[src/rtl/mips_pkg.sv]
// mips_pkg: shared definitions for the MIPS pipeline.
//   - opcode constants decoded by the issue stage
//   - R-type func constants shared with the ALU
//   - issue_bundle_t: the registered ID/EX bundle
//   - rtype_supported(): R-type funcs the ALU implements
package mips_pkg;

    localparam logic [5:0] OP_R     = 6'b000000;
    localparam logic [5:0] OP_J     = 6'b000010;
    localparam logic [5:0] OP_JAL   = 6'b000011;
    localparam logic [5:0] OP_BEQ   = 6'b000100;
    localparam logic [5:0] OP_BNE   = 6'b000101;
    localparam logic [5:0] OP_ADDI  = 6'b001000;
    localparam logic [5:0] OP_ADDIU = 6'b001001;
    localparam logic [5:0] OP_ANDI  = 6'b001100;
    localparam logic [5:0] OP_ORI   = 6'b001101;
    localparam logic [5:0] OP_XORI  = 6'b001110;
    localparam logic [5:0] OP_LW    = 6'b100011;
    localparam logic [5:0] OP_SW    = 6'b101011;

    localparam logic [5:0] FN_SLL  = 6'b000000;
    localparam logic [5:0] FN_SRL  = 6'b000010;
    localparam logic [5:0] FN_SRA  = 6'b000011;
    localparam logic [5:0] FN_SLLV = 6'b000100;
    localparam logic [5:0] FN_SRLV = 6'b000110;
    localparam logic [5:0] FN_SRAV = 6'b000111;
    localparam logic [5:0] FN_ADD  = 6'b100000;
    localparam logic [5:0] FN_ADDU = 6'b100001;
    localparam logic [5:0] FN_SUB  = 6'b100010;
    localparam logic [5:0] FN_SUBU = 6'b100011;
    localparam logic [5:0] FN_AND  = 6'b100100;
    localparam logic [5:0] FN_OR   = 6'b100101;
    localparam logic [5:0] FN_XOR  = 6'b100110;
    localparam logic [5:0] FN_NOR  = 6'b100111;
    localparam logic [5:0] FN_SLT  = 6'b101010;
    localparam logic [5:0] FN_SLTU = 6'b101011;

    typedef struct packed {
        logic [31:0] pc;
        logic [31:0] first;
        logic [31:0] second;
        logic [5:0]  func;
        logic [5:0]  opcode;
        logic [4:0]  sa;
        logic [4:0]  rd;
        logic        reg_write;
        logic        mem_read;
        logic        mem_write;
        logic [31:0] store_data;
        logic        branch;
        logic        jump;
        logic [31:0] target;
        logic        illegal;
    } issue_bundle_t;

    function automatic logic rtype_supported(input logic [5:0] func);
        case (func)
            FN_SLL, FN_SRL, FN_SRA, FN_SLLV, FN_SRLV, FN_SRAV,
            FN_ADD, FN_ADDU, FN_SUB, FN_SUBU,
            FN_AND, FN_OR, FN_XOR, FN_NOR,
            FN_SLT, FN_SLTU: return 1'b1;
            default:         return 1'b0;
        endcase
    endfunction

endpackage

[src/rtl/reg_file.sv]
// reg_file: 32-bit register file, two combinational read ports and one
// synchronous write port. r0 reads as zero and ignores writes. A read of the
// register being written this cycle returns the write data (write-through).
//   clk, rst         clock, asynchronous active-high reset (clears all regs)
//   rs_addr/rs_data  read port A
//   rt_addr/rt_data  read port B
//   wb_en/wb_addr/wb_data  write port
module reg_file #(
    parameter int DEPTH = 32
) (
    input  logic        clk,
    input  logic        rst,
    input  logic [4:0]  rs_addr,
    output logic [31:0] rs_data,
    input  logic [4:0]  rt_addr,
    output logic [31:0] rt_data,
    input  logic        wb_en,
    input  logic [4:0]  wb_addr,
    input  logic [31:0] wb_data
);

    logic [31:0] regs [DEPTH];
    logic        wb_live;

    assign wb_live = wb_en && (wb_addr != 5'd0);

    // NOTE: this array is reset on purpose (architectural state must start at
    // zero), which forces flops rather than a RAM macro; most memories should
    // not be reset.
    always_ff @(posedge clk or posedge rst) begin
        if (rst) begin
            for (int i = 0; i < DEPTH; i++) regs[i] <= 32'd0;
        end else if (wb_live) begin
            regs[wb_addr] <= wb_data;
        end
    end

    assign rs_data = (rs_addr == 5'd0)                ? 32'd0   :
                     (wb_live && wb_addr == rs_addr)  ? wb_data : regs[rs_addr];
    assign rt_data = (rt_addr == 5'd0)                ? 32'd0   :
                     (wb_live && wb_addr == rt_addr)  ? wb_data : regs[rt_addr];

endmodule

[src/rtl/id_issue_stage.sv]
// id_issue_stage: decode/operand-issue stage. Decodes in_instr, reads the
// register file, builds the ALU operands and control bits, and registers them
// into the ID/EX boundary with a valid/ready handshake.
//   clk, rst                      clock, asynchronous active-high reset
//   in_valid/in_ready/in_instr/in_pc  instruction input handshake
//   flush                         discard the instruction presented at input
//   wb_en/wb_addr/wb_data         register-file write-back port
//   out_valid/out_ready           issued bundle handshake
//   out_first..out_illegal, out_pc  registered issue bundle
module id_issue_stage
    import mips_pkg::*;
#(
    parameter int          RF_DEPTH = 32,
    parameter logic [31:0] RESET_PC = 32'h0
) (
    input  logic        clk,
    input  logic        rst,
    input  logic        in_valid,
    output logic        in_ready,
    input  logic [31:0] in_instr,
    input  logic [31:0] in_pc,
    input  logic        flush,
    input  logic        wb_en,
    input  logic [4:0]  wb_addr,
    input  logic [31:0] wb_data,
    output logic        out_valid,
    input  logic        out_ready,
    output logic [31:0] out_first,
    output logic [31:0] out_second,
    output logic [5:0]  out_func,
    output logic [5:0]  out_opcode,
    output logic [4:0]  out_sa,
    output logic [4:0]  out_rd,
    output logic        out_reg_write,
    output logic        out_mem_read,
    output logic        out_mem_write,
    output logic [31:0] out_store_data,
    output logic        out_branch,
    output logic        out_jump,
    output logic [31:0] out_target,
    output logic        out_illegal,
    output logic [31:0] out_pc
);

    logic [4:0]    rs_addr, rt_addr;
    logic [31:0]   rs_val, rt_val;
    logic [31:0]   imm_sext, pc_plus4;
    logic          reads_rt;
    logic          hazard, load_en, issue;
    issue_bundle_t dec, q, idle;

    assign rs_addr  = in_instr[25:21];
    assign rt_addr  = in_instr[20:16];
    assign imm_sext = {{16{in_instr[15]}}, in_instr[15:0]};
    assign pc_plus4 = in_pc + 32'd4;

    reg_file #(.DEPTH(RF_DEPTH)) u_reg_file (
        .clk     (clk),
        .rst     (rst),
        .rs_addr (rs_addr),
        .rs_data (rs_val),
        .rt_addr (rt_addr),
        .rt_data (rt_val),
        .wb_en   (wb_en),
        .wb_addr (wb_addr),
        .wb_data (wb_data)
    );

    // Bundle loaded on reset and for bubbles: everything zero, pc parked.
    always_comb begin
        idle    = '0;
        idle.pc = RESET_PC;
    end

    always_comb begin
        // NOTE: every field gets a default before the case, so no path leaves
        // a variable unassigned and no latch is inferred.
        dec        = '0;
        reads_rt   = 1'b0;
        dec.pc     = in_pc;
        dec.func   = in_instr[5:0];
        dec.opcode = in_instr[31:26];
        dec.sa     = in_instr[10:6];

        case (in_instr[31:26])
            OP_R: begin
                dec.first     = rs_val;
                dec.second    = rt_val;
                dec.rd        = in_instr[15:11];
                dec.reg_write = 1'b1;
                dec.illegal   = !rtype_supported(in_instr[5:0]);
                reads_rt      = 1'b1;
            end
            OP_ADDI, OP_ADDIU, OP_ANDI, OP_ORI, OP_XORI: begin
                dec.first     = rs_val;
                dec.second    = imm_sext;
                dec.rd        = rt_addr;
                dec.reg_write = 1'b1;
            end
            OP_LW: begin
                dec.first     = rs_val;
                dec.second    = imm_sext;
                dec.rd        = rt_addr;
                dec.reg_write = 1'b1;
                dec.mem_read  = 1'b1;
            end
            OP_SW: begin
                dec.first      = rs_val;
                dec.second     = imm_sext;
                dec.store_data = rt_val;
                dec.mem_write  = 1'b1;
                reads_rt       = 1'b1;
            end
            OP_BEQ, OP_BNE: begin
                dec.first  = rs_val;
                dec.second = rt_val;
                dec.branch = 1'b1;
                dec.target = pc_plus4 + {imm_sext[29:0], 2'b00};
                reads_rt   = 1'b1;
            end
            OP_J: begin
                dec.jump   = 1'b1;
                dec.target = {pc_plus4[31:28], in_instr[25:0], 2'b00};
            end
            OP_JAL: begin
                dec.jump       = 1'b1;
                dec.target     = {pc_plus4[31:28], in_instr[25:0], 2'b00};
                dec.rd         = 5'd31;
                dec.reg_write  = 1'b1;
                dec.store_data = pc_plus4;
            end
            default: begin
                dec.first   = rs_val;
                dec.second  = rt_val;
                dec.illegal = 1'b1;
            end
        endcase

        // Illegal instructions still flow down the pipe but must not change
        // architectural state.
        if (dec.illegal) begin
            dec.rd        = 5'd0;
            dec.reg_write = 1'b0;
        end
        if (dec.rd == 5'd0) dec.reg_write = 1'b0;
    end

    // A load in EX produces its value too late to be read here; hold the
    // consumer back one cycle.
    assign hazard  = out_valid && q.mem_read && (q.rd != 5'd0) &&
                     ((q.rd == rs_addr) || (reads_rt && (q.rd == rt_addr)));
    assign load_en = !out_valid || out_ready;
    assign in_ready = !rst && (flush || (load_en && !hazard));
    assign issue    = in_valid && !flush && !hazard;

    // NOTE: state updates use non-blocking assignments so every flop samples
    // pre-edge values regardless of statement order.
    always_ff @(posedge clk or posedge rst) begin
        if (rst) begin
            out_valid <= 1'b0;
            q         <= idle;
        end else if (load_en) begin
            out_valid <= issue;
            q         <= issue ? dec : idle;
        end
    end

    assign out_first      = q.first;
    assign out_second     = q.second;
    assign out_func       = q.func;
    assign out_opcode     = q.opcode;
    assign out_sa         = q.sa;
    assign out_rd         = q.rd;
    assign out_reg_write  = q.reg_write;
    assign out_mem_read   = q.mem_read;
    assign out_mem_write  = q.mem_write;
    assign out_store_data = q.store_data;
    assign out_branch     = q.branch;
    assign out_jump       = q.jump;
    assign out_target     = q.target;
    assign out_illegal    = q.illegal;
    assign out_pc         = q.pc;

endmodule

[config.mk]
export PLATFORM = ihp-sg13g2
export DESIGN_NAME = id_issue_stage
export DESIGN_NICKNAME = d
export VERILOG_FILES = /design/src/rtl/mips_pkg.sv /design/src/rtl/reg_file.sv /design/src/rtl/id_issue_stage.sv
export SDC_FILE = /design/constraint.sdc
export NUM_CORES = 2
export LEC_CHECK = 0
export BUFFER_PORTS_ARGS = -buffer_cell sg13g2_buf_2
export CAP_MARGIN = 25
export CORE_ASPECT_RATIO = 0.75
export CORE_UTILIZATION = 55
export CTS_CLUSTER_DIAMETER = 80
export CTS_CLUSTER_SIZE = 6
export DETAILED_ROUTE_END_ITERATION = 8
export PLACE_DENSITY = 0.86
export RECOVER_POWER = 25
export REMOVE_ABC_BUFFERS = 1
export SLEW_MARGIN = 20
export SYNTH_ARGS = -nofsm -noshare
export SYNTH_HDL_FRONTEND = slang
export SYNTH_SLANG_ARGS = --single-unit
export TNS_END_PERCENT = 5
[constraint.sdc]
create_clock -name clk -period 39.5 [get_ports clk]
set_input_delay 7.9 -clock clk [delete_from_list [all_inputs] [get_ports clk]]
set_output_delay 7.9 -clock clk [all_outputs]
set_load 0.01 [all_outputs]
# ---- After elaboration in Yosys (flattened, before gate mapping)
# Memory sizes are Yosys's and may differ from the RTL's.
# Cells that the tools add are included.
dict set report totals {
  reg_bits 1213
  mem_bits_ro 64
  in_bits 107
  output_inout_bits 190
  elab_cells 132
  memories 1
}
# memory depth word_bits rd rd_ports_with_merged_regs write_ports line
set memory_table {}
lappend memory_table {{(no name shown)} 64 1 1 0 0 mips_pkg.sv:57} ;# case (func)
dict set report classes {
  addsub 2
  order_cmp 4
  eq_ne 15
  mux 27
  bitwise 3
  n_reduce_logical 32
}
# cell count
set ops {}
lappend ops {{bitwise mux 1024 bit} 1}
lappend ops {{binary-select mux 32 bit (select 5 bit)} 2}
lappend ops {{2-to-1 mux 32 bit} 9}
lappend ops {{2-to-1 mux 188 bit} 1}
lappend ops {{demux 32 bit (select 5 bit)} 1}
lappend ops {{one-hot mux 32 bit (2 select lines)} 2}
lappend ops {{one-hot mux 64 bit (2 select lines)} 1}
lappend ops {{adder 32 x 3 -> 32 bit (second input constant)} 1}
lappend ops {{adder 32 bit} 1}
lappend ops {{equality test 6 x 4 -> 1 bit (second input constant)} 5}
lappend ops {{equality test 5 bit} 4}
lappend ops {{greater-or-equal comparator 6 bit (second input constant)} 3}
lappend ops {{inverter 5 -> 6 bit} 3}
lappend ops {{one-hot mux 6 bit (3 select lines)} 1}
lappend ops {{zero test 5 bit} 3}
lappend ops {{equality test 6 x 2 -> 1 bit (second input constant)} 2}
lappend ops {{equality test 6 x 3 -> 1 bit (second input constant)} 2}
lappend ops {{equality test 6 bit (second input constant)} 2}
lappend ops {{logical AND 1 bit} 12}
lappend ops {{OR reduction 11 bit} 1}
lappend ops {{nonzero test 5 bit} 2}
lappend ops {{2-to-1 mux 1 bit} 7}
lappend ops {{OR reduction 7 bit} 1}
lappend ops {{zero test 6 bit} 1}
lappend ops {{8 further kinds} 15}

# ---- Logic depth before layout (Yosys ltp)
dict set report logic_depth {
  ltp_word 10
  mapped_depth 21
  mapped_depth_nobuf 13
}

# ---- Cells and area by module
# From an unflattened synthesis, not the netlist that was laid out.
dict set report unflattened {
  cells_unflattened 5596
  hier_area_um2 121042.0
}
# module n_inst cells_per_inst area_per_inst_um2 seq_area_each_um2
set by_module_without_submodules {}
lappend by_module_without_submodules {reg_file 1 4313 101268.8 48596.9}
lappend by_module_without_submodules {id_issue_stage 1 1283 19773.2 9258.9}

# ---- Worst setup path after synthesis
# Ideal clock, no wire load.
dict set report synth_timing {
  path_type {input-to-output}
  startpoint {input in_instr[26]}
  endpoint {output in_ready}
  t_arrival_ns 8.837
  t_required_ns 31.600
  slack_ns 22.763
  stages 9
  n_path_buf 1
  cell_sequence {buf_1 -> nor2b_1 -> and3_1 -> a21oi_1 -> nor4_1 -> or2_1 -> nand4_1 -> a21oi_1 -> nor2_1}
}
dict set report synth_between {
  elab_chain_cells 10
  elab_cells_between_ends 13
  classes_between {3 x eq/ne; 1 x mux; 9 x reduce/logical}
}
# item line
set synth_rtl {}
lappend synth_rtl {{start: declaration} id_issue_stage.sv:20} ;# input logic [31:0] in_instr,
lappend synth_rtl {{equality test 6 bit, or another cell as far along} id_issue_stage.sv:85} ;# case (in_instr[31:26])
lappend synth_rtl {{OR reduction 4 bit (no line) *} -}
lappend synth_rtl {{2-to-1 mux 1 bit *} id_issue_stage.sv:85}
lappend synth_rtl {{logical AND 1 bit *} id_issue_stage.sv:151} ;# ((q.rd == rs_addr) || (reads_rt && (q.rd == rt_addr)));
lappend synth_rtl {{logical OR 1 bit *} id_issue_stage.sv:151}
lappend synth_rtl {{logical AND 1 bit *} id_issue_stage.sv:150} ;# assign hazard = out_valid && q.mem_read && (q.rd != 5'd0) &&
lappend synth_rtl {{zero test 1 bit *} id_issue_stage.sv:153} ;# assign in_ready = !rst && (flush || (load_en && !hazard));
lappend synth_rtl {{logical AND 1 bit *} id_issue_stage.sv:153}
lappend synth_rtl {{logical OR 1 bit *} id_issue_stage.sv:153}
lappend synth_rtl {{logical AND 1 bit *} id_issue_stage.sv:153}
lappend synth_rtl {{end: declaration} id_issue_stage.sv:19} ;# output logic in_ready,
# Every way passes the cells marked *; elsewhere a longest branch is shown, timed or not.

# ---- Worst setup path in the final report
dict set report layout_timing {
  startpoint {input in_instr[20]}
  endpoint {output in_ready}
}
dict set report layout_between {
  elab_chain_cells 8
}
# item line
set layout_rtl {}
lappend layout_rtl {{equality test 5 bit} id_issue_stage.sv:151}
lappend layout_rtl {{logical AND 1 bit} id_issue_stage.sv:151}
lappend layout_rtl {{logical OR 1 bit} id_issue_stage.sv:151}
lappend layout_rtl {{logical AND 1 bit} id_issue_stage.sv:150}
lappend layout_rtl {{zero test 1 bit} id_issue_stage.sv:153}
lappend layout_rtl {{logical AND 1 bit} id_issue_stage.sv:153}
lappend layout_rtl {{logical OR 1 bit} id_issue_stage.sv:153}
lappend layout_rtl {{logical AND 1 bit} id_issue_stage.sv:153}
# No other way between the ends.

==> key figures <==
Status
  – Status: finished with violations
  – Failing checks: fanout limit

STA
  – Max-fanout violation count: 1
  – Final Hold Viols: 0
  – Final worst path period need: 17.73 ns
  – PnR worst setup slack: 21.77 ns
  – Clk_skew: ~0.023 ns
  – Fin crit share: 44.9%
  – RSZ-0062 raised after global routing: false
  – Relative slew slack: between 50% and 60%
  – Slew Viols, Final: 0
  – Tightest Pin Transition: 1.15 ns
  – Hold WS: 0.284 ns
  – Fmax: 56.4 MHz
  – Setup TNS: 0 ns
  – Final Setup Violations: 0

Place
  – PortBufs: 296
  – Inst Count DP: ~5400
  – Final HPWL DP: about 210 mm
  – Gpl congestion: 0.502
  – Dpl ws: around 22 ns

Cells and area
  – Ant diodes: 0
  – Nets: 5795
  – Share of cells above drive strength 1: under 10%
  – Fin cells: about 5700
  – Synth-to-layout area growth: 12.9%

Route
  – Via count: 48200
  – Metal4 wire len: 20.2 mm
  – Final wirelength: 298 mm
  – Remaining DRCs: 0
  – Vias/cell: 8.47
  – Highest metal used: Metal5
  – Detail Route Antenna Nets: 0
  – Drt first pass iters: 5
  – DR iter-0 viols: 3880
  – Metal2 Wirelength: 135 mm
  – DR WL Metal3: 141 mm
  – Routed WL per cell: 52.2 um

Die
  – Initial Utilization: about 55%
  – I/O pin total: 297
  – Core area: ~0.21 sq mm
  – Cell Rows: 105
  – DIE WIDTH: 568 um
  – Die area: 0.247 sq mm
  – Die boundary height: 435 um
  – TAP cells: 0

Global route
  – Initial antenna violation count: 2
  – Pin count of the biggest net entering global routing: 17
  – Vias in the first global route: approximately 48000
  – Total track usage: 14.9%
  – First-pass GRT wire length: 423 mm
  – Total global routing overflow: 0

Worst setup path
  – R2r endpoint: out_target[27]
  – WS Path Type: input pin to primary output
  – Worst flop-to-flop path startpoint: out_rd[0]
  – CP Capture Type: primary output
  – Crit path depth: 9
  – Reg2Reg Depth: 14
  – Critical Path, Cell by Cell: buf_2 -> xnor2_1 -> nand4_1 -> nor4_1 -> or2_1 -> nand4_1 -> a21oi_1 -> nor2_1 -> buf_2
  – Reg2reg setup slack: 35.90 ns
  – Bufs and invs on worst path: 2
  – CP arrival: between 9 and 10 ns
  – Top delay family on crit path: simple AND/OR/NAND/NOR gates
  – CP Launch Point: in_instr[20]
  – Required @ worst endpoint: 31.60 ns
  – Crit-path max cell delay: 0.43 ns
  – Critical-path top delay cell: nand4_1
  – Kind of start point of the critical path: input pin
  – Crit path to: in_ready
  – Crit Path Max Fanout: 8

CTS
  – Max Buffers Root-to-Sink: 4
  – PostCTS Resize Cnt: 0
  – Cts-stage hold buffer count: 0
  – Clk slew on worst S/H paths: 0.02 ns
  – Clk sinks: roughly 1200
  – CTS Buf Count: 248
  – H-tree levels: 5
  – Worst-Skew Late Latency: 0.44 ns
  – Post-CTS Setup Bufs: 0
  – CTS tree: done
  – Clk root buf: buf_16

Power
  – Max IR drop VDD: 447 uV
  – Power per cell area: 28.9 mW/mm^2
  – Total power: 3.82 mW
  – P_leak: approximately 6100 nW
  – Power share of the clock group: 35.8%
  – Switch Pwr: roughly 0.73 mW
  – Combinational power share: 11.7%
  – Sequential Power Share: a little over half
  – P_int: 3.08 mW
  – Switching share of power: 19.2%

Flow run
  – Max-cap violations: 0

Yosys
  – Post-Syn Instances: about 5000
  – Post-synth cell types: 37
  – Mean Syn Cell Area: ~24 sq um
  – Register area share after synthesis: 49.4%
  – Post-Syn Area: 0.117 sq mm
  – Yosys warns: 1
  – Seq cells post-synth: 1181

Hold path
  – HP Class: flip-flop to flip-flop
  – WHS Path Cells: 2
## tightest hold or removal path: stages, from the launching register on
cell	delay (ns)
dfrbpq_1	0.17
nand2_1	0.04
o21ai_1	0.04
## metrics by stage
step	instance area (sq um)	util, %
global route	132000	62.6
floorplan	112000	-
global placement	121000	57.3
CTS	133000	62.8
detailed placement	121000	57.3
finish	132000	62.6
## layout make-up
type	instances	area (sq um)
Multi-Input combinational cell	2956	53500
Timing Repair Buffer	1139	8470
Clock inverter	5	41.7
Inverter	162	882
Clock buffer	255	11600
Sequential cell	1181	57900
Fill cell	8894	79000
## cell usage after synthesis, drive strengths merged
cell | number | share of area (%)
and4 | 5 | 0.063
buf | 633 | 4.2
and2 | 27 | 0.21
a22oi | 167 | 1.5
nand4 | 18 | 0.17
and3 | 5 | 0.054
or3 | 4 | 0.043
mux4 | 568 | 18
or4 | 8 | 0.099
a221oi | 24 | 0.30
xor2 | 22 | 0.27
inv | 162 | 0.75
nand2b | 71 | 0.55
nand3 | 94 | 0.73
xnor2 | 62 | 0.77
a21o | 11 | 0.12
or2 | 16 | 0.12
nor2 | 99 | 0.61
nand2 | 196 | 1.2
nand3b | 9 | 0.098
nor3 | 25 | 0.20
o21ai | 270 | 2.1
a21oi | 129 | 1.0
dfrbpq | 1181 | 49
nor4 | 23 | 0.27
mux2 | 1046 | 16
nor2b | 57 | 0.44
## power groups by stage
stage	Clock, mW	Combinational (mW)	Sequential [mW]
global route	1.40	0.469	2.02
finish	1.37	0.446	2.00
floorplan	0	0.299	2.09
global placement	0	0.417	1.99
CTS	1.35	0.440	2.00
detailed placement	0	0.428	2.00
## cell usage in the layout (no fill, tap or decap), types with 57 or more instances in the layout
| cell type | netlist | layout |
|---|---|---|
| a21oi_1 | 126 | 126 |
| a22oi_1 | 167 | 167 |
| buf_1 | 582 | 1029 |
| buf_16 | 2 | 255 |
| buf_2 | 29 | 110 |
| dfrbpq_1 | 1181 | 1181 |
| inv_1 | 162 | 163 |
| mux2_1 | 1046 | 1046 |
| mux4_1 | 568 | 568 |
| nand2_1 | 195 | 195 |
| nand2b_1 | 71 | 71 |
| nand3_1 | 94 | 94 |
| nor2_1 | 99 | 99 |
| nor2b_1 | 57 | 57 |
| o21ai_1 | 270 | 270 |
| xnor2_1 | 62 | 62 |
## worst min path at each step
stage | start | end
floorplan | out_target[0] | out_target[0]
global placement | out_second[11] | out_second[11]
detailed placement | out_store_data[22] | out_store_data[22]
CTS | out_store_data[22] | out_store_data[22]
global route | out_second[13] | out_second[13]
finish | out_store_data[22] | out_store_data[22]
## kinds of logic (layout without fill, tap and decap cells)
kind of cell,after synthesis,count (layout),synth area share (%)
buffers and inverters,795,1561,4.97
and+or+nand+nor,657,657,4.88
DFF,1181,1181,49.4
AOI/OAI and AO/OA,601,601,5.07
xor gates and xnor gates,84,84,1.04
muxes,1614,1614,34.7
## registers in the layout (all words and copies together) (netlist names)
signal,flops
out_rd,5
out_first,32
out_sa,5
out_valid,1
out_mem_read,1
out_illegal,1
out_second,32
out_mem_write,1
out_store_data,32
out_target,32
out_pc,32
out_func,6
out_reg_write,1
u_reg_file.regs,992
out_branch,1
out_opcode,6
out_jump,1
## per-layer routing
metal / up-vias / GRT usage (%)
Metal4: 113 / 1.07
Metal1: 21400 / -
Metal5: - / 0.141
Metal2: 24000 / 33.6
Metal3: 2729 / 25.6
Note: power is estimated with default switching activity, not from simulation.
